This design was run with modified .lib files in place of the original ASAP7 PDK's. Gate delays, capacitances and power were changed (see the excerpt below), so these are not the results of the original ASAP7. The PDK's .lef, .gds and wire RC files are unchanged.

**src/rtl/descrambler_lfsr.sv**
```systemverilog
// Receive-side challenge descrambler: regenerates the scrambler's Fibonacci LFSR
// from the loaded seed, strips it from each word and counts words that miss the seed.
module descrambler_lfsr #(
    parameter logic [7:0] TAPS      = 8'hB8,
    parameter int         ERR_CNT_W = 8
) (
    input  logic                 clk,
    input  logic                 reset,
    input  logic                 load,
    input  logic [7:0]           seed,
    input  logic                 in_valid,
    input  logic [7:0]           in_data,
    output logic                 in_ready,
    output logic                 out_valid,
    output logic [7:0]           out_data,
    output logic                 out_match,
    output logic [7:0]           out_index,
    input  logic                 out_ready,
    output logic [ERR_CNT_W-1:0] err_count
);

    localparam logic [1:0] IDLE  = 2'd0;
    localparam logic [1:0] FIRST = 2'd1;
    localparam logic [1:0] RUN   = 2'd2;

    logic [1:0]           state_q, state_d;
    logic [7:0]           lfsr_q, lfsr_d;
    logic [7:0]           seed_q, seed_d;
    logic [7:0]           idx_q, idx_d;
    logic                 out_valid_q, out_valid_d;
    logic [7:0]           out_data_q, out_data_d;
    logic                 out_match_q, out_match_d;
    logic [7:0]           out_index_q, out_index_d;
    logic [ERR_CNT_W-1:0] err_count_q, err_count_d;

    logic [7:0] lfsr_next;
    logic [7:0] recovered;
    logic       accept;

    assign lfsr_next = {lfsr_q[6:0], ^(lfsr_q & TAPS)};
    assign in_ready  = (state_q != IDLE) && !load && (!out_valid_q || out_ready);
    assign accept    = in_valid && in_ready;

    always_comb begin
        state_d     = state_q;
        lfsr_d      = lfsr_q;
        seed_d      = seed_q;
        idx_d       = idx_q;
        out_valid_d = out_valid_q;
        out_data_d  = out_data_q;
        out_match_d = out_match_q;
        out_index_d = out_index_q;
        err_count_d = err_count_q;
        // Word 0 is the seed itself; later words carry the k-step keystream.
        recovered   = (state_q == FIRST) ? in_data : (in_data ^ lfsr_next);

        if (load) begin
            state_d     = FIRST;
            seed_d      = seed;
            lfsr_d      = (seed == 8'h00) ? 8'h01 : seed;
            idx_d       = 8'h00;
            out_valid_d = 1'b0;
        end else begin
            if (out_valid_q && out_ready)
                out_valid_d = 1'b0;
            if (accept) begin
                if (state_q == RUN)
                    lfsr_d = lfsr_next;
                state_d     = RUN;
                out_valid_d = 1'b1;
                out_data_d  = recovered;
                out_match_d = (recovered == seed_q);
                out_index_d = idx_q;
                idx_d       = idx_q + 8'd1;
                if ((recovered != seed_q) && (err_count_q != {ERR_CNT_W{1'b1}}))
                    err_count_d = err_count_q + 1'b1;
            end
        end
    end

    always_ff @(posedge clk) begin
        if (reset) begin
            state_q     <= IDLE;
            lfsr_q      <= 8'h00;
            seed_q      <= 8'h00;
            idx_q       <= 8'h00;
            out_valid_q <= 1'b0;
            out_data_q  <= 8'h00;
            out_match_q <= 1'b0;
            out_index_q <= 8'h00;
            err_count_q <= '0;
        end else begin
            state_q     <= state_d;
            lfsr_q      <= lfsr_d;
            seed_q      <= seed_d;
            idx_q       <= idx_d;
            out_valid_q <= out_valid_d;
            out_data_q  <= out_data_d;
            out_match_q <= out_match_d;
            out_index_q <= out_index_d;
            err_count_q <= err_count_d;
        end
    end

    assign out_valid = out_valid_q;
    assign out_data  = out_data_q;
    assign out_match = out_match_q;
    assign out_index = out_index_q;
    assign err_count = err_count_q;

endmodule
```
**config.mk**
```make
export PLATFORM = asap7
export DESIGN_NAME = descrambler_lfsr
export DESIGN_NICKNAME = d
export VERILOG_FILES = /design/src/rtl/descrambler_lfsr.sv
export SDC_FILE = /design/constraint.sdc
export NUM_CORES = 1
export LEC_CHECK = 0
export BC_NLDM_LIB_FILES = /design/modified/asap7sc7p5t_AO_RVT_FF_nldm_211120.lib /design/modified/asap7sc7p5t_INVBUF_RVT_FF_nldm_220122.lib /design/modified/asap7sc7p5t_OA_RVT_FF_nldm_211120.lib /design/modified/asap7sc7p5t_SIMPLE_RVT_FF_nldm_211120.lib /design/modified/asap7sc7p5t_SEQ_RVT_FF_nldm_220123.lib
export CAP_MARGIN = 10
export CORE_AREA = 1 1 8.4 14.1
export CORNER = BC
export DETAILED_ROUTE_END_ITERATION = 16
export DIE_AREA = 0 0 9.4 15.1
export DONT_BUFFER_PORTS = 1
export GPL_TIMING_DRIVEN = 0
export REMOVE_ABC_BUFFERS = 1
export SYNTH_ARGS = -nofsm -noshare
export SYNTH_HDL_FRONTEND = slang
export SYNTH_SLANG_ARGS = --single-unit
```
**constraint.sdc**
```tcl
# times in ps, capacitances in fF
create_clock -name clk -period 370 [get_ports clk]
set_clock_uncertainty 20 [all_clocks]
set_input_delay 55.5 -clock clk [delete_from_list [all_inputs] [get_ports clk]]
set_output_delay 55.5 -clock clk [all_outputs]
set_load 0.5 [all_outputs]
```
**asap7_excerpts/config.mk**
```make
# From asap7/config.mk (excerpt)
# The design's config.mk overrides what is set with ?=.
export DONT_USE_CELLS          = *x1p*_ASAP7* *xp*_ASAP7*
export DONT_USE_CELLS          += SDF* ICG*
export IO_PLACER_H             ?= M4
export IO_PLACER_V             ?= M5
export MIN_ROUTING_LAYER       ?= M2
export MIN_CLK_ROUTING_LAYER   ?= M4
export MAX_ROUTING_LAYER       ?= M7
```
**asap7_excerpts/tech.lef**
```lef
# From asap7/lef/asap7_tech_1x_201209.lef (excerpt)
LAYER M2
  TYPE ROUTING ;
  DIRECTION HORIZONTAL ;
  WIDTH 0.018 ;
  PITCH 0.045 0.036 ;
END M2
LAYER M3
  TYPE ROUTING ;
  DIRECTION VERTICAL ;
  PITCH 0.036 ;
  WIDTH 0.018 ;
END M3
LAYER M4
  TYPE ROUTING ;
  DIRECTION HORIZONTAL ;
  PITCH 0.048 ;
  WIDTH 0.024 ;
END M4
LAYER M5
  TYPE ROUTING ;
  DIRECTION VERTICAL ;
  PITCH 0.048 ;
  WIDTH 0.024 ;
END M5
LAYER M6
  TYPE ROUTING ;
  DIRECTION HORIZONTAL ;
  PITCH 0.064 ;
  WIDTH 0.032 ;
END M6
LAYER M7
  TYPE ROUTING ;
  DIRECTION VERTICAL ;
  PITCH 0.064 ;
  WIDTH 0.032 ;
  TYPE ROUTING ;
  DIRECTION VERTICAL ;
END M7
# From asap7/lef/asap7sc7p5t_28_R_1x_220121a.lef (excerpt)
SITE asap7sc7p5t
  CLASS CORE ;
  SIZE 0.054 BY 0.270 ;
END asap7sc7p5t
```
**asap7_excerpts/setRC.tcl**
```tcl
# From asap7/setRC.tcl (excerpt)
# Resistance in kohm and capacitance in fF, per um of wire. Final timing uses extracted values instead.
set_layer_rc -layer M2 -resistance 4.62311E-02 -capacitance 1.84542E-01
set_layer_rc -layer M3 -resistance 3.63251E-02 -capacitance 1.53955E-01
set_layer_rc -layer M4 -resistance 2.03083E-02 -capacitance 1.89434E-01
set_layer_rc -layer M5 -resistance 1.93005E-02 -capacitance 1.71593E-01
set_layer_rc -layer M6 -resistance 1.18619E-02 -capacitance 1.76146E-01
set_layer_rc -layer M7 -resistance 1.25311E-02 -capacitance 1.47030E-01
set_wire_rc -signal -resistance 3.23151E-02 -capacitance 1.73323E-01
set_wire_rc -clock -resistance 5.13971E-02 -capacitance 1.44549E-01
```
**asap7_excerpts/modified/cells.lib**
```liberty
/* modified .lib (not the original values) */
/* An excerpt, not the whole library; the values are the modified ones that the flow read. It holds,
   for a selection of cell families, the type with the most total area after synthesis (run 1). Some
   cells of the worst setup path after synthesis (run 1) are included. Some of that path's arcs have
   their delay table, with only the index points near the path's slews and loads. The other tables
   are samples, cut to their first index points. All files have the units and conditions of the
   first. Everything else is left out. */
/* /design/modified/asap7sc7p5t_AO_RVT_FF_nldm_211120.lib (modified) */
library (asap7sc7p5t_AO_RVT_FF_nldm_211120) {
  delay_model : table_lookup;
  capacitive_load_unit (1,ff);
  leakage_power_unit : "1pW";
  time_unit : "1ps";
  voltage_unit : "1V";
  nom_voltage : 0.77;
  lu_table_template (delay_template_7x7_x1) {
    variable_1 : input_net_transition;
    variable_2 : total_output_net_capacitance;
  }
  cell (AO21x1_ASAP7_75t_R) {
    area : 0.08748;
    leakage_power () {
      value : 135.325;
    }
    pin (Y) {
      direction : output;
      function : "(A1 * A2) + (B)";
      timing () {
        related_pin : "A1";
        timing_sense : positive_unate;
        timing_type : combinational;
        cell_rise (delay_template_7x7_x1) {
          index_1 ("5, 10, 20");
          index_2 ("0.72, 1.44");
          values ( \
            "7.99858, 9.47414", \
            "8.5681, 10.0461", \
            "9.51106, 11.0161" \
          );
        }
      }
    }
    pin (A1) {
      direction : input;
      capacitance : 0.595208;
    }
    pin (A2) {
      direction : input;
      capacitance : 0.608806;
    }
    pin (B) {
      direction : input;
      capacitance : 0.609084;
    }
  }
}
/* /design/modified/asap7sc7p5t_INVBUF_RVT_FF_nldm_220122.lib (modified) */
library (asap7sc7p5t_INVBUF_RVT_FF_nldm_211120) {
  lu_table_template (delay_template_7x7_x1) {
    variable_1 : input_net_transition;
    variable_2 : total_output_net_capacitance;
  }
  cell (BUFx2_ASAP7_75t_R) {
    area : 0.0729;
    leakage_power () {
      value : 195.702;
    }
    pin (Y) {
      direction : output;
      function : "A";
    }
    pin (A) {
      direction : input;
      capacitance : 0.421241;
    }
  }
  cell (BUFx3_ASAP7_75t_R) {
    area : 0.08748;
    pin (Y) {
      direction : output;
      function : "A";
      timing () {
        related_pin : "A";
        timing_sense : positive_unate;
        timing_type : combinational;
        cell_fall (delay_template_7x7_x1) {
          index_1 ("5, 10, 20");
          index_2 ("1.44, 2.88, 5.76, 11.52");
          values ( \
            "8.0357, 9.09856, 10.8914, 14.0579", \
            "9.10087, 10.1645, 11.9529, 15.1206", \
            "11.1365, 12.1977, 13.9894, 17.1655" \
          );
        }
      }
    }
    pin (A) {
      direction : input;
      capacitance : 0.506264;
    }
  }
  cell (INVx1_ASAP7_75t_R) {
    area : 0.04374;
    leakage_power () {
      value : 52.8382;
    }
    pin (Y) {
      direction : output;
      function : "!A";
      timing () {
        related_pin : "A";
        timing_sense : negative_unate;
        timing_type : combinational;
        cell_rise (delay_template_7x7_x1) {
          index_1 ("5, 10, 20");
          index_2 ("0.72, 1.44, 2.88");
          values ( \
            "3.39772, 4.68966, 7.21948", \
            "4.36463, 5.78979, 8.30821", \
            "5.73298, 7.62604, 10.609" \
          );
        }
      }
    }
    pin (A) {
      direction : input;
      capacitance : 0.683716;
    }
  }
}
/* /design/modified/asap7sc7p5t_OA_RVT_FF_nldm_211120.lib (modified) */
library (asap7sc7p5t_OA_RVT_FF_nldm_211120) {
  lu_table_template (delay_template_7x7_x1) {
    variable_1 : input_net_transition;
    variable_2 : total_output_net_capacitance;
  }
  power_lut_template (power_template_7x7_x1) {
    variable_1 : input_transition_time;
    variable_2 : total_output_net_capacitance;
  }
  cell (OA211x2_ASAP7_75t_R) {
    area : 0.11664;
    leakage_power () {
      value : 164.805;
    }
    pin (Y) {
      direction : output;
      function : "(A1 * B * C) + (A2 * B * C)";
      timing () {
        related_pin : "A1";
        timing_sense : positive_unate;
        timing_type : combinational;
        cell_rise (delay_template_7x7_x1) {
          index_1 ("5, 10");
          index_2 ("1.44, 2.88");
          values ( \
            "22.2629, 25.58", \
            "23.8955, 27.1026" \
          );
        }
      }
      internal_power () {
        related_pin : "C";
        when : "(!A1 * A2 * B)";
        rise_power (power_template_7x7_x1) {
          index_1 ("5, 10, 20");
          index_2 ("1.44, 2.88");
          values ( \
            "0.249127, 0.25564", \
            "0.246817, 0.253109", \
            "0.243949, 0.249265" \
          );
        }
      }
    }
    pin (A1) {
      direction : input;
      capacitance : 0.524931;
    }
    pin (A2) {
      direction : input;
      capacitance : 0.553306;
    }
    pin (B) {
      direction : input;
      capacitance : 0.423906;
    }
    pin (C) {
      direction : input;
      capacitance : 0.433843;
    }
  }
}
/* /design/modified/asap7sc7p5t_SIMPLE_RVT_FF_nldm_211120.lib (modified) */
library (asap7sc7p5t_SIMPLE_RVT_FF_nldm_250407) {
  lu_table_template (delay_template_7x7) {
    variable_1 : input_net_transition;
    variable_2 : total_output_net_capacitance;
  }
  power_lut_template (power_template_7x7) {
    variable_1 : input_transition_time;
    variable_2 : total_output_net_capacitance;
  }
  cell (AND2x2_ASAP7_75t_R) {
    area : 0.08748;
    cell_leakage_power : 104.184;
    leakage_power () {
      value : 104.184;
    }
    pin (Y) {
      direction : output;
      function : "(A * B)";
    }
    pin (A) {
      direction : input;
      capacitance : 0.395869;
    }
    pin (B) {
      direction : input;
      capacitance : 0.403908;
    }
  }
  cell (AND2x4_ASAP7_75t_R) {
    area : 0.1458;
    pin (Y) {
      direction : output;
      function : "(A * B)";
      timing () {
        related_pin : "B";
        timing_sense : positive_unate;
        timing_type : combinational;
        cell_rise (delay_template_7x7) {
          index_1 ("5, 10, 20");
          index_2 ("2.88, 5.76");
          values ( \
            "16.2971, 19.1924", \
            "17.9873, 20.8781", \
            "20.978, 23.8859" \
          );
        }
      }
    }
    pin (A) {
      direction : input;
      capacitance : 0.789803;
    }
    pin (B) {
      direction : input;
      capacitance : 0.76111;
    }
  }
  cell (NAND2x1_ASAP7_75t_R) {
    area : 0.08748;
    cell_leakage_power : 82.5158;
    leakage_power () {
      value : 82.5158;
    }
    pin (Y) {
      direction : output;
      function : "(!A) + (!B)";
      timing () {
        related_pin : "A";
        timing_sense : negative_unate;
        timing_type : combinational;
        cell_rise (delay_template_7x7) {
          index_1 ("5, 10, 20");
          index_2 ("0.72, 1.44, 2.88");
          values ( \
            "8.53043, 10.7329, 15.0142", \
            "10.3334, 12.549, 16.8595", \
            "13.5237, 16.16, 20.6404" \
          );
        }
      }
      internal_power () {
        related_pin : "B";
        rise_power (power_template_7x7) {
          index_1 ("5, 10");
          index_2 ("0.72, 1.44");
          values ( \
            "0.362589, 0.396427", \
            "0.330702, 0.36006" \
          );
        }
      }
    }
    pin (A) {
      direction : input;
      capacitance : 0.820025;
    }
    pin (B) {
      direction : input;
      capacitance : 0.821218;
    }
  }
  cell (NOR2x1_ASAP7_75t_R) {
    area : 0.08748;
    cell_leakage_power : 69.2681;
    leakage_power () {
      value : 69.2681;
    }
    pin (Y) {
      direction : output;
      function : "(!A * !B)";
      timing () {
        related_pin : "A";
        timing_sense : negative_unate;
        timing_type : combinational;
        cell_rise (delay_template_7x7) {
          index_1 ("5, 10");
          index_2 ("0.72, 1.44");
          values ( \
            "4.53052, 5.7919", \
            "5.3443, 6.64594" \
          );
        }
      }
    }
    pin (A) {
      direction : input;
      capacitance : 0.893341;
    }
    pin (B) {
      direction : input;
      capacitance : 0.905436;
    }
  }
  cell (OR2x2_ASAP7_75t_R) {
    area : 0.08748;
    pin (Y) {
      direction : output;
      function : "(A) + (B)";
      timing () {
        related_pin : "B";
        timing_sense : positive_unate;
        timing_type : combinational;
        cell_fall (delay_template_7x7) {
          index_1 ("10, 20");
          index_2 ("1.44, 2.88");
          values ( \
            "13.4639, 15.3271", \
            "15.7661, 17.6189" \
          );
        }
      }
    }
    pin (A) {
      direction : input;
      capacitance : 0.470778;
    }
    pin (B) {
      direction : input;
      capacitance : 0.469074;
    }
  }
  cell (OR3x1_ASAP7_75t_R) {
    area : 0.08748;
    cell_leakage_power : 139.061;
    leakage_power () {
      value : 139.061;
    }
    pin (Y) {
      direction : output;
      function : "(A) + (B) + (C)";
      timing () {
        related_pin : "C";
        timing_sense : positive_unate;
        timing_type : combinational;
        cell_fall (delay_template_7x7) {
          index_1 ("5, 10, 20");
          index_2 ("1.44, 2.88");
          values ( \
            "16.9596, 20.1966", \
            "17.6309, 20.8672", \
            "18.916, 22.1538" \
          );
        }
      }
    }
    pin (A) {
      direction : input;
      capacitance : 0.53603;
    }
    pin (B) {
      direction : input;
      capacitance : 0.502813;
    }
    pin (C) {
      direction : input;
      capacitance : 0.52994;
    }
  }
  cell (OR4x1_ASAP7_75t_R) {
    area : 0.10206;
    pin (Y) {
      direction : output;
      function : "(A) + (B) + (C) + (D)";
      timing () {
        related_pin : "A";
        timing_sense : positive_unate;
        timing_type : combinational;
        cell_fall (delay_template_7x7) {
          index_1 ("5, 10, 20");
          index_2 ("0.72, 1.44, 2.88");
          values ( \
            "16.4918, 18.6768, 22.2558", \
            "17.2893, 19.4772, 23.0482", \
            "19.3449, 21.5221, 25.0895" \
          );
        }
      }
    }
    pin (A) {
      direction : input;
      capacitance : 0.538683;
    }
    pin (B) {
      direction : input;
      capacitance : 0.503189;
    }
    pin (C) {
      direction : input;
      capacitance : 0.502114;
    }
    pin (D) {
      direction : input;
      capacitance : 0.516963;
    }
  }
  cell (OR5x1_ASAP7_75t_R) {
    area : 0.11664;
    pin (Y) {
      direction : output;
      function : "(A) + (B) + (C) + (D) + (E)";
      timing () {
        related_pin : "E";
        timing_sense : positive_unate;
        timing_type : combinational;
        cell_fall (delay_template_7x7) {
          index_1 ("5, 10");
          index_2 ("1.44, 2.88");
          values ( \
            "26.3594, 30.2746", \
            "26.9884, 30.9119" \
          );
        }
      }
    }
    pin (A) {
      direction : input;
      capacitance : 0.465219;
    }
    pin (B) {
      direction : input;
      capacitance : 0.428432;
    }
    pin (C) {
      direction : input;
      capacitance : 0.426789;
    }
    pin (D) {
      direction : input;
      capacitance : 0.427122;
    }
    pin (E) {
      direction : input;
      capacitance : 0.460552;
    }
  }
  cell (XNOR2x1_ASAP7_75t_R) {
    area : 0.17496;
    pin (Y) {
      direction : output;
      function : "(A * B) + (!A * !B)";
      timing () {
        related_pin : "B";
        timing_sense : non_unate;
        timing_type : combinational;
        cell_rise (delay_template_7x7) {
          index_1 ("5, 10");
          index_2 ("0.72, 1.44");
          values ( \
            "4.86821, 6.12945", \
            "5.65337, 6.9069" \
          );
        }
      }
    }
    pin (A) {
      direction : input;
      capacitance : 1.47947;
    }
    pin (B) {
      direction : input;
      capacitance : 1.49533;
    }
  }
  cell (XNOR2x2_ASAP7_75t_R) {
    area : 0.16038;
    cell_leakage_power : 381.282;
    leakage_power () {
      value : 381.282;
    }
    pin (Y) {
      direction : output;
      function : "(A * B) + (!A * !B)";
    }
    pin (A) {
      direction : input;
      capacitance : 0.952371;
    }
    pin (B) {
      direction : input;
      capacitance : 0.892619;
    }
  }
}
/* /design/modified/asap7sc7p5t_SEQ_RVT_FF_nldm_220123.lib (modified) */
library (asap7sc7p5t_SEQ_RVT_FF_nldm_220123) {
  lu_table_template (delay_template_7x7) {
    variable_1 : input_net_transition;
    variable_2 : total_output_net_capacitance;
  }
  power_lut_template (passive_power_template_7x1) {
    variable_1 : input_transition_time;
  }
  cell (DFFHQNx1_ASAP7_75t_R) {
    area : 0.2916;
    leakage_power () {
      value : 343.591;
    }
    pin (QN) {
      direction : output;
      function : "IQN";
      timing () {
        related_pin : "CLK";
        timing_sense : non_unate;
        timing_type : rising_edge;
        cell_rise (delay_template_7x7) {
          index_1 ("5, 10");
          index_2 ("0.72, 1.44");
          values ( \
            "28.0166, 30.7815", \
            "29.3221, 32.054" \
          );
        }
      }
    }
    pin (CLK) {
      direction : input;
      capacitance : 0.396728;
      internal_power () {
        when : "(!D * !QN)";
        fall_power (passive_power_template_7x1) {
          index_1 ("5, 10, 20");
          values ( \
            "1.00731, 0.999183, 0.991947" \
          );
        }
      }
    }
    pin (D) {
      direction : input;
      capacitance : 0.472226;
    }
    ff (IQN,IQNN) {
      clocked_on : "CLK";
      next_state : "!D";
    }
  }
}
```
# results with the modified .lib
; ---- Use of the excerpt's cells after synthesis (run 1)
[synth_cell_usage]
columns = lib_cell, n, total_area_um2
row1 = DFFHQNx1, 52, 15.163
row2 = NAND2x1, 35, 3.062
row3 = OA211x2, 18, 2.100
row4 = XNOR2x2, 12, 1.925
row5 = NOR2x1, 20, 1.750
row6 = AO21x1, 18, 1.575
row7 = INVx1, 36, 1.575
row8 = AND2x2, 13, 1.137
row9 = BUFx2, 12, 0.875
row10 = XNOR2x1, 5, 0.875
row11 = OR3x1, 8, 0.700
row12 = AND2x4, 4, 0.583
row13 = OR4x1, 5, 0.510
row14 = OR2x2, 5, 0.437
row15 = BUFx3, 4, 0.350
row16 = OR5x1, 3, 0.350
row17 = types not in the excerpt (14), 58, 6.751
row18 = all cells, 308, 39.716

; ---- Cell delays on the worst setup path before layout (run 1)
; No wires, ideal clock.
[synth_path_start]
path_type = in2reg
input_arrival_ps = 55.5
[synth_path_arcs]
columns = lib_cell, pins, edge_in_out, input_transition_ps, fanout, output_load_fF, cell_delay_ps, out_arrival_ps
row1 = BUFx2, A -> Y, fall -> fall, 0.0, 10, 8.90, 14.3, 69.8
row2 = OR4x1, A -> Y, fall -> fall, 16.4, 1, 0.51, 18.0, 87.7
row3 = BUFx3, A -> Y, fall -> fall, 6.7, 8, 4.47, 10.5, 98.2
row4 = OR5x1, E -> Y, fall -> fall, 7.1, 4, 2.81, 30.3, 128.5
row5 = OR3x1, C -> Y, fall -> fall, 16.9, 3, 1.71, 19.1, 147.6
row6 = OR2x2, B -> Y, fall -> fall, 10.2, 2, 1.94, 14.2, 161.8
row7 = XNOR2x1, B -> Y, fall -> rise, 7.1, 1, 0.76, 5.3, 167.0
row8 = AND2x4, B -> Y, rise -> rise, 7.3, 1, 0.47, 14.7, 181.7
[synth_path_end]
arrival_ps = 181.7
t_required_ps = 337.6
setup_slack_ps = 155.9

# results with the modified .lib
==> results of run 1 <==
## where the power goes
part           internal [W]  switching (W)
registers          0.000305     0.00000579
logic             0.0000541      0.0000231
clock network     0.0000395      0.0000642
## stage by stage
stage | total power (W) | std cells | util
after floorplan | 0.0003926 | 291 | -
after global placement | 0.0003980 | 387 | 0.4323
after detailed placement | 0.0003984 | 387 | 0.4323
after CTS | 0.0004939 | 395 | 0.4401
after global routing | 0.0005011 | 395 | 0.4401
final | 0.0004920 | 395 | 0.4401
## cells by family (layout without fill, tap and decap cells)
kind of cell              count (synthesis)  after routing  share of synthesized area
AOI/OAI and AO/OA                        69             69                     0.1847
xor gates and xnor gates                 24             24                    0.09875
buffers and inverters                    53             44                    0.07416
DFF                                      52             52                     0.3818
and+or+nand+nor                         110            110                     0.2606
## critical path: cells and delay by family (launching register included)
family / cells / cell delay (ps)
xor+xnor: 1 / 6
flops: 1 / 51
simple gates: 6 / 172
## placed cells by master, fill, tap and decap left out, types with 6 or more instances in the layout
cell type / count
DFFHQNx1: 52
XNOR2x2: 12
INVx1: 36
OA211x2: 18
AND2x2: 13
NOR2x1: 20
XOR2x2: 7
NAND2x1: 35
OA21x2: 20
AOI21x1: 6
OR3x1: 8
AND3x1: 11
AO21x1: 18
## per-layer routing
metal	vias to the layer above	part of all wire
M1	978	-
M2	1308	0.33
M3	93	0.53
M4	33	0.068
M5	0	0.066
M6	0	0
M7	-	0
## final timing paths
check	endpoint	from
max	idx_q[7]	state_q[1]
min	seed_q[5]	reset
max reg2reg	idx_q[7]	state_q[1]
min reg2reg	err_count[0]	err_count[0]
## cell type report
| type | instances | area (sq um) | area share |
|---|---|---|---|
| clock buffer | 5 | 0.5103 | 0.01218 |
| inverter | 36 | 1.575 | 0.03759 |
| multi-input combinational | 203 | 21.61 | 0.5158 |
| tap | 96 | 2.799 | 0.06683 |
| sequential | 52 | 15.16 | 0.3620 |
| clock inverter | 3 | 0.2333 | 0.005569 |
## state kept, by name, indices dropped and copies added, names as in the netlist
register,count
err_count,8
idx_q,8
lfsr_q,8
out_data,8
out_index,8
seed_q,8
state_q,2
out_match,1
out_valid,1
==> results.cfg, run 1 <==
[logic_synthesis]
netlist_area_sq_um = 39.72
synth_area_leaders = DFFHQNx1 38%, NAND2x1 7.7%, OA211x2 5.3%
synth.distinct_cells = 30
synthMostInstantiatedCell = DFFHQNx1
yosysTopAreaCellShare = 0.3818
synth_seq_cells = 52
syn_inst = 308
synth-seq-area-share = 0.3818
synth_area_per_cell_sq_um = 0.1289
async_reset_ff_frac = 0
yosys_most_used_dff = DFFHQNx1
ys.warnings.count = 1
synth_common_cells = 52 x DFFHQNx1, 36 x INVx1, 35 x NAND2x1
synth.largest_area_cell = DFFHQNx1

[detailed_routing]
vias = 2412
wl_per_cell_um = 1.795
wl_m3_um = 379
antenna_left = 0
first_pass_iters = 3
via_per_inst = 6.106
drt_iter0_drc = 28
route.detailed.drc = 0
wl_m2_um = 233
totalWireLength_um = 709
route.m4.wl_um = 48

[timing]
finalCritPeriodShare = 0.7083
setup_viol = 0
hold_viol = 0
period_minus_slack_ps = 262.1
setup_slack_ps = 107.9
whs_ps = 3.218
fmax_ghz = 3.815
relSlewSlack = 0.6697
worst_pin_slew_ps = 105.7
slew_viol_final = 0
rsz0062_at_grt = false
fin_setup_tns_ps = 0

[grt]
grt_pass1_wl_mm = 1.087
globalRoute.busiestLayer = M3
grt_usage = 0.06164
grt_pass1_vias = 2357
use_m4 = 0.02174
grt_overflow = 0
m2_usage = 0.1050
grt_start_max_net_pins = 29
use_m3 = 0.1395

[die]
initial_core_util = 0.4173
fp-row-count = 48
core_sq_um = 95.18
dieWidth_um = 9.400
fp.dieArea_sq_um = 141.9
chipHeight_um = 15.10
ios = 48

[placement]
place.gp.congestion = 0.5043
hpwl_um = 517.4
io_buffers = 0
place_area_sq_um = 41.14
preCtsSetupSlack_ps = 104.2

[pwr]
powerDensity_mw_per_mm2 = 11750
leakage_nw = 48.34
ir_drop_uv = 3136

[critical_path]
startpoint_type = flip-flop
max_stage_delay_ps = 56
critPathKind = flip-flop to flip-flop
crit_path_end_kind = flip-flop
path_cells = AND2x4 -> OR4x1 -> OR5x1 -> OR3x1 -> OR2x2 -> XNOR2x1 -> AND2x4
crit_path_max_fanout = 26
required_ps = 373
arrival_ps = 265
crit_path_frequent_cell = AND2x4
r2r_cells = 7
critical-path-slowest-cell = OR4x1
r2r_setup_slack_ps = 108

[clock_network]
cts_tree = built
cts_hold_buf = 0
path_clk_slew_ps = 14
clockRootBuffer = BUFx4
clkLatencyLatePin_ps = 28
cts_max_path_buffers = 2
cts_setup_buffers = 0
cts-resized-gates = 0
cts.sinks = 52
numCtsBuffers = 5
h-tree-depth = 2

[finish]
synthToLayoutAreaGrowth_pct = 5.470
diodes = 0
fillers = 519
final_nets = 319
layout-drive-gt1-share = 0.3077
final_area_sq_um = 41.89

[job]
max_cap_viol_count = 0

[run_status]
outcome = complete, no violations

[hold_path]
hold_depth = 1
hold_class = input pin to flip-flop
Power figures use the tool's default switching activity.
==> inputs of run 2 (changes only) <==
Clock period 370 ps to 240 ps, I/O delays scaled along.
# results with the modified .lib
==> run 2 against run 1 <==
- design area rose by 1.8%
- utilization grew 0.81 points
- global-route usage up 0.085 points
- sequential cell count unchanged
==> results.cfg, run 2 (same netlist as run 1, synthesis figures left out) <==
[detailed_routing]
route.detailed.drc = 0
drt_iter0_drc = 51
wl_m2_um = 247
wl_m3_um = 404
totalWireLength_um = 745
route.m4.wl_um = 46
first_pass_iters = 3
vias = 2450
via_per_inst = 6.079
wl_per_cell_um = 1.849
antenna_left = 0

[die]
dieWidth_um = 9.400
fp.dieArea_sq_um = 141.9
initial_core_util = 0.4173
chipHeight_um = 15.10
ios = 48
fp-row-count = 48
core_sq_um = 95.18

[critical_path]
crit_path_max_fanout = 20
critPathKind = flip-flop to flip-flop
crit_path_end_kind = flip-flop
arrival_ps = 235
startpoint_type = flip-flop
r2r_cells = 7
required_ps = 242

[job]
max_cap_viol_count = 0

[finish]
final_nets = 327
layout-drive-gt1-share = 0.3355
synthToLayoutAreaGrowth_pct = 7.415
diodes = 0
final_cell_mix = 51 x DFFHQNx1, 36 x INVx1, 34 x NAND2x1, 20 x NOR2x1, 20 x OA21x2
fillers = 524
final_area_sq_um = 42.66
fin_util = 0.4482
final_common_cell = DFFHQNx1

[pwr]
pwr-share-seq = 0.627
combPwrFrac = 0.165
intPower_w = 0.0006172
powerDensity_mw_per_mm2 = 17940
switching_share = 0.1936
p_clk_frac = 0.209
ir_drop_uv = 4621
leakage_nw = 49.70
p_switching_w = 0.0001482

[timing]
hold_viol = 0
setup_viol = 0
rsz0062_at_grt = false
finalCritPeriodShare = 0.9676
fmax_ghz = 4.306
worst_pin_slew_ps = 70.82
slew_viol_final = 0
relSlewSlack = 0.7787
period_minus_slack_ps = 232.2

[grt]
grt_usage = 0.06249
grt_pass1_vias = 2404
grt_pass1_wl_mm = 1.104
grt_start_max_net_pins = 27
grt_overflow = 0

[placement]
place.gp.congestion = 0.5043
place_area_sq_um = 41.14
hpwl_um = 517.4
io_buffers = 0

[clock_network]
cts_setup_buffers = 0
numCtsBuffers = 5
clkLatencyLatePin_ps = 28
clockRootBuffer = BUFx4
path_clk_slew_ps = 14
cts_tree = built
h-tree-depth = 2
cts.sinks = 52
cts_max_path_buffers = 2

[hold_path]
hold_class = input pin to flip-flop
hold_depth = 1

[run_status]
outcome = complete, no violations
run 2: cell types whose count changed in the layout (fill, tap and decap cells not counted):
cell,change
BUFx2,+7
AND2x2,-1
AND2x4,+1
DFFHQNx1,-1
DFFHQNx2,+1
NAND2x1,-1
NAND2x2,+1
OR4x2,+1
OR5x1,-1
OR5x2,+1
run 2: layout make-up:
type,count,area [sq um],share of cell area
multi-input combinational,204,21.86,0.5123
sequential,52,15.18,0.3558
tap,96,2.799,0.06562
inverter,36,1.575,0.03691
clock buffer,5,0.5103,0.01196
timing repair buffer,7,0.5103,0.01196
clock inverter,3,0.2333,0.005468
run 2: final timing paths:
path                     start            to  slack [ps]
setup / recovery    state_q[1]  err_count[6]           8
hold / removal         seed[0]     seed_q[0]         0.6
setup reg to reg    state_q[1]  err_count[6]           8
hold reg to reg   err_count[0]  err_count[0]          11
run 2: critical path: stages, from the launching register on:
cell and delay [ps]:
DFFHQNx2 48, AND2x4 27, NOR3x2 7, AND2x4 27, AND3x2 35, AND2x4 19, AND3x1 20, OA21x2 18
run 2: power groups by stage:
stage / Clock, W / Sequential (W) / Combinational (W)
after floorplan: 0 / 0.000493 / 0.000112
after global routing: 0.000169 / 0.000480 / 0.000131
final: 0.000160 / 0.000480 / 0.000126
after detailed placement: 0 / 0.000494 / 0.000120
after global placement: 0 / 0.000494 / 0.000119
after CTS: 0.000161 / 0.000480 / 0.000126
run 2: routing by layer:
layer | track usage | up-vias | part of all wire
M5 | 0.03134 | 0 | 0.062
M6 | 0 | 0 | 0
M7 | 0 | - | 0
M4 | 0.02116 | 34 | 0.062
M1 | - | 998 | -
M2 | 0.1071 | 1326 | 0.33
M3 | 0.1418 | 92 | 0.54
run 2: stage by stage:
step / setup TNS (ps) / hold WS, ps / setup WS [ps] / power (W) / instances
4_1_cts: 0 / 0.2668 / 0.1167 / 0.0007673 / 402
3_5_place_dp: -213.0 / 10.87 / -25.77 / 0.0006141 / 387
5_1_grt: 0 / 0.3066 / 1.358 / 0.0007793 / 403
3_3_place_gp: -215.8 / 10.53 / -25.23 / 0.0006135 / 387
2_1_floorplan: -6.827 / 9.049 / -5.001 / 0.0006053 / 291
6_report: 0 / 0.6009 / 7.777 / 0.0007654 / 403
run 2: timing repair:
action                     4_1_cts  5_1_grt
resized for setup                4        1
hold buffers                     7        0
setup endpoints to repair       12        4
hold endpoints to repair        19        0
cloned                           0        1
pin swaps                        1        1
==> inputs of run 3 (changes only) <==
Settings changed: BUFFER_PORTS_ARGS set to -buffer_cell BUFx4_ASAP7_75t_R, DONT_BUFFER_PORTS 1 to not set, PLACE_DENSITY set to 0.66.
# results with the modified .lib
==> run 3 against run 2 <==
- via count rose by 2.9%
- critical path depth did not move
- register-to-register slack barely moved
- utilization rose by 4.5 points
- clock-buffer cell count rose by 1
- sequential cell count did not move
- largest power group unchanged
==> results.cfg, run 3 (same netlist as run 1, synthesis figures left out) <==
[detailed_routing]
via_per_inst = 5.693
route.m4.wl_um = 38
dr.max_layer_used = M6
wl_m3_um = 391
drt_iter0_drc = 63
totalWireLength_um = 701
vias = 2522
wl_m2_um = 235
antenna_left = 0
route.detailed.drc = 0
wl_per_cell_um = 1.582
first_pass_iters = 4

[clock_network]
cts_setup_buffers = 0
clockRootBuffer = BUFx4
numCtsBuffers = 5
cts.sinks = 52
cts_max_path_buffers = 2
cts_hold_buf = 0
clkLatencyLatePin_ps = 27
cts_tree = built
h-tree-depth = 2
path_clk_slew_ps = 13

[finish]
multi_input_area_sq_um = 21.86
final_cell_mix = 52 x BUFx4, 51 x DFFHQNx1, 36 x INVx1, 34 x NAND2x1
final_common_cell = BUFx4
regArea_sq_um = 15.18
fillers = 536
layout-drive-gt1-share = 0.4121
diodes = 0
final_cells = 443
synthToLayoutAreaGrowth_pct = 18.21
final_nets = 367

[critical_path]
crit_path_end_kind = flip-flop
startpoint_type = flip-flop
crit_path_max_fanout = 20
required_ps = 241
arrival_ps = 233
critPathKind = flip-flop to flip-flop

[placement]
io_buffers = 47
place.gp.congestion = 0.4916
hpwl_um = 514.5
dp_cells = 434

[die]
dieWidth_um = 9.400
fp.dieArea_sq_um = 141.9
chipHeight_um = 15.10
initial_core_util = 0.4173
ios = 48
core_sq_um = 95.18
fp-row-count = 48

[grt]
grt_pass1_wl_mm = 1.131
grt_overflow = 0
grt_usage = 0.06264
grt_pass1_vias = 2518
grt_start_max_net_pins = 29

[timing]
worst_pin_slew_ps = 68.41
whs_ps = 2.526
period_minus_slack_ps = 231.4
setup_viol = 0
fmax_ghz = 4.322
slew_viol_final = 0
relSlewSlack = 0.7862
hold_viol = 0
rsz0062_at_grt = false
finalCritPeriodShare = 0.9640

[pwr]
pwr-share-seq = 0.614
intPower_w = 0.0006372
powerDensity_mw_per_mm2 = 16660
combPwrFrac = 0.189
ir_drop_uv = 3900
power_w = 0.0007824
p_switching_w = 0.0001451
p_clk_frac = 0.196
switching_share = 0.1854
leakage_nw = 58.42

[job]
max_cap_viol_count = 0

[hold_path]
hold_class = input pin to flip-flop

[run_status]
outcome = complete, no violations
run 3: metal layers:
| layer | up-vias | GRT usage |
|---|---|---|
| M1 | 1081 | - |
| M5 | 4 | 0.02958 |
| M3 | 76 | 0.1410 |
| M7 | - | 0 |
| M2 | 1325 | 0.1129 |
| M4 | 36 | 0.01855 |
| M6 | 0 | 0 |
run 3: what timing repair did:
item	CTS	global route
pin swaps	0	1
gates cloned	0	1
gates resized for setup	4	1
endpoints found under the setup margin	12	6
endpoints found under the hold margin	0	0
run 3: path summary, 6_finish.rpt:
path	from	to	slack (ps)	cells after the start
worst max-delay path	state_q[1]	err_count[6]	9	7
worst min-delay path	reset	seed_q[4]	3	2
worst max register to register	state_q[1]	err_count[6]	9	7
worst min register to register	err_count[0]	err_count[0]	11	1
run 3: power by group through the flow:
stage          sequential (W)  clock [W]  combinational, W
2_1_floorplan        0.000493          0          0.000112
3_3_place_gp         0.000494          0          0.000147
3_5_place_dp         0.000494          0          0.000148
4_1_cts              0.000481   0.000156          0.000149
5_1_grt              0.000481   0.000166          0.000154
6_report             0.000480   0.000154          0.000148
run 3: area by class of cell:
| type | instances | share of cell area |
|---|---|---|
| Multi-Input combinational cell | 204 | 0.4655 |
| Sequential cell | 52 | 0.3233 |
| Timing Repair Buffer | 47 | 0.1022 |
| Tap cell | 96 | 0.05963 |
| Inverter | 36 | 0.03354 |
| Clock buffer | 6 | 0.01335 |
| Clock inverter | 2 | 0.002484 |
run 3: critical path, cell delays in order, from the launching register on:
cell and delay, ps:
DFFHQNx2 49, AND2x4 26, NOR3x2 6, AND2x4 28, AND3x2 35, AND2x4 19
AND3x1 20, OA21x2 17
run 3: stage by stage:
step	instance area (sq um)	util	setup slack, ps	TNS [ps]
2_1_floorplan	38.35	-	-5.001	-6.827
3_3_place_gp	45.94	0.4827	-23.00	-191.1
3_5_place_dp	45.94	0.4827	-24.06	-193.0
4_1_cts	46.83	0.4920	0.7318	0
5_1_grt	46.95	0.4933	2.853	0
6_report	46.95	0.4933	8.642	0
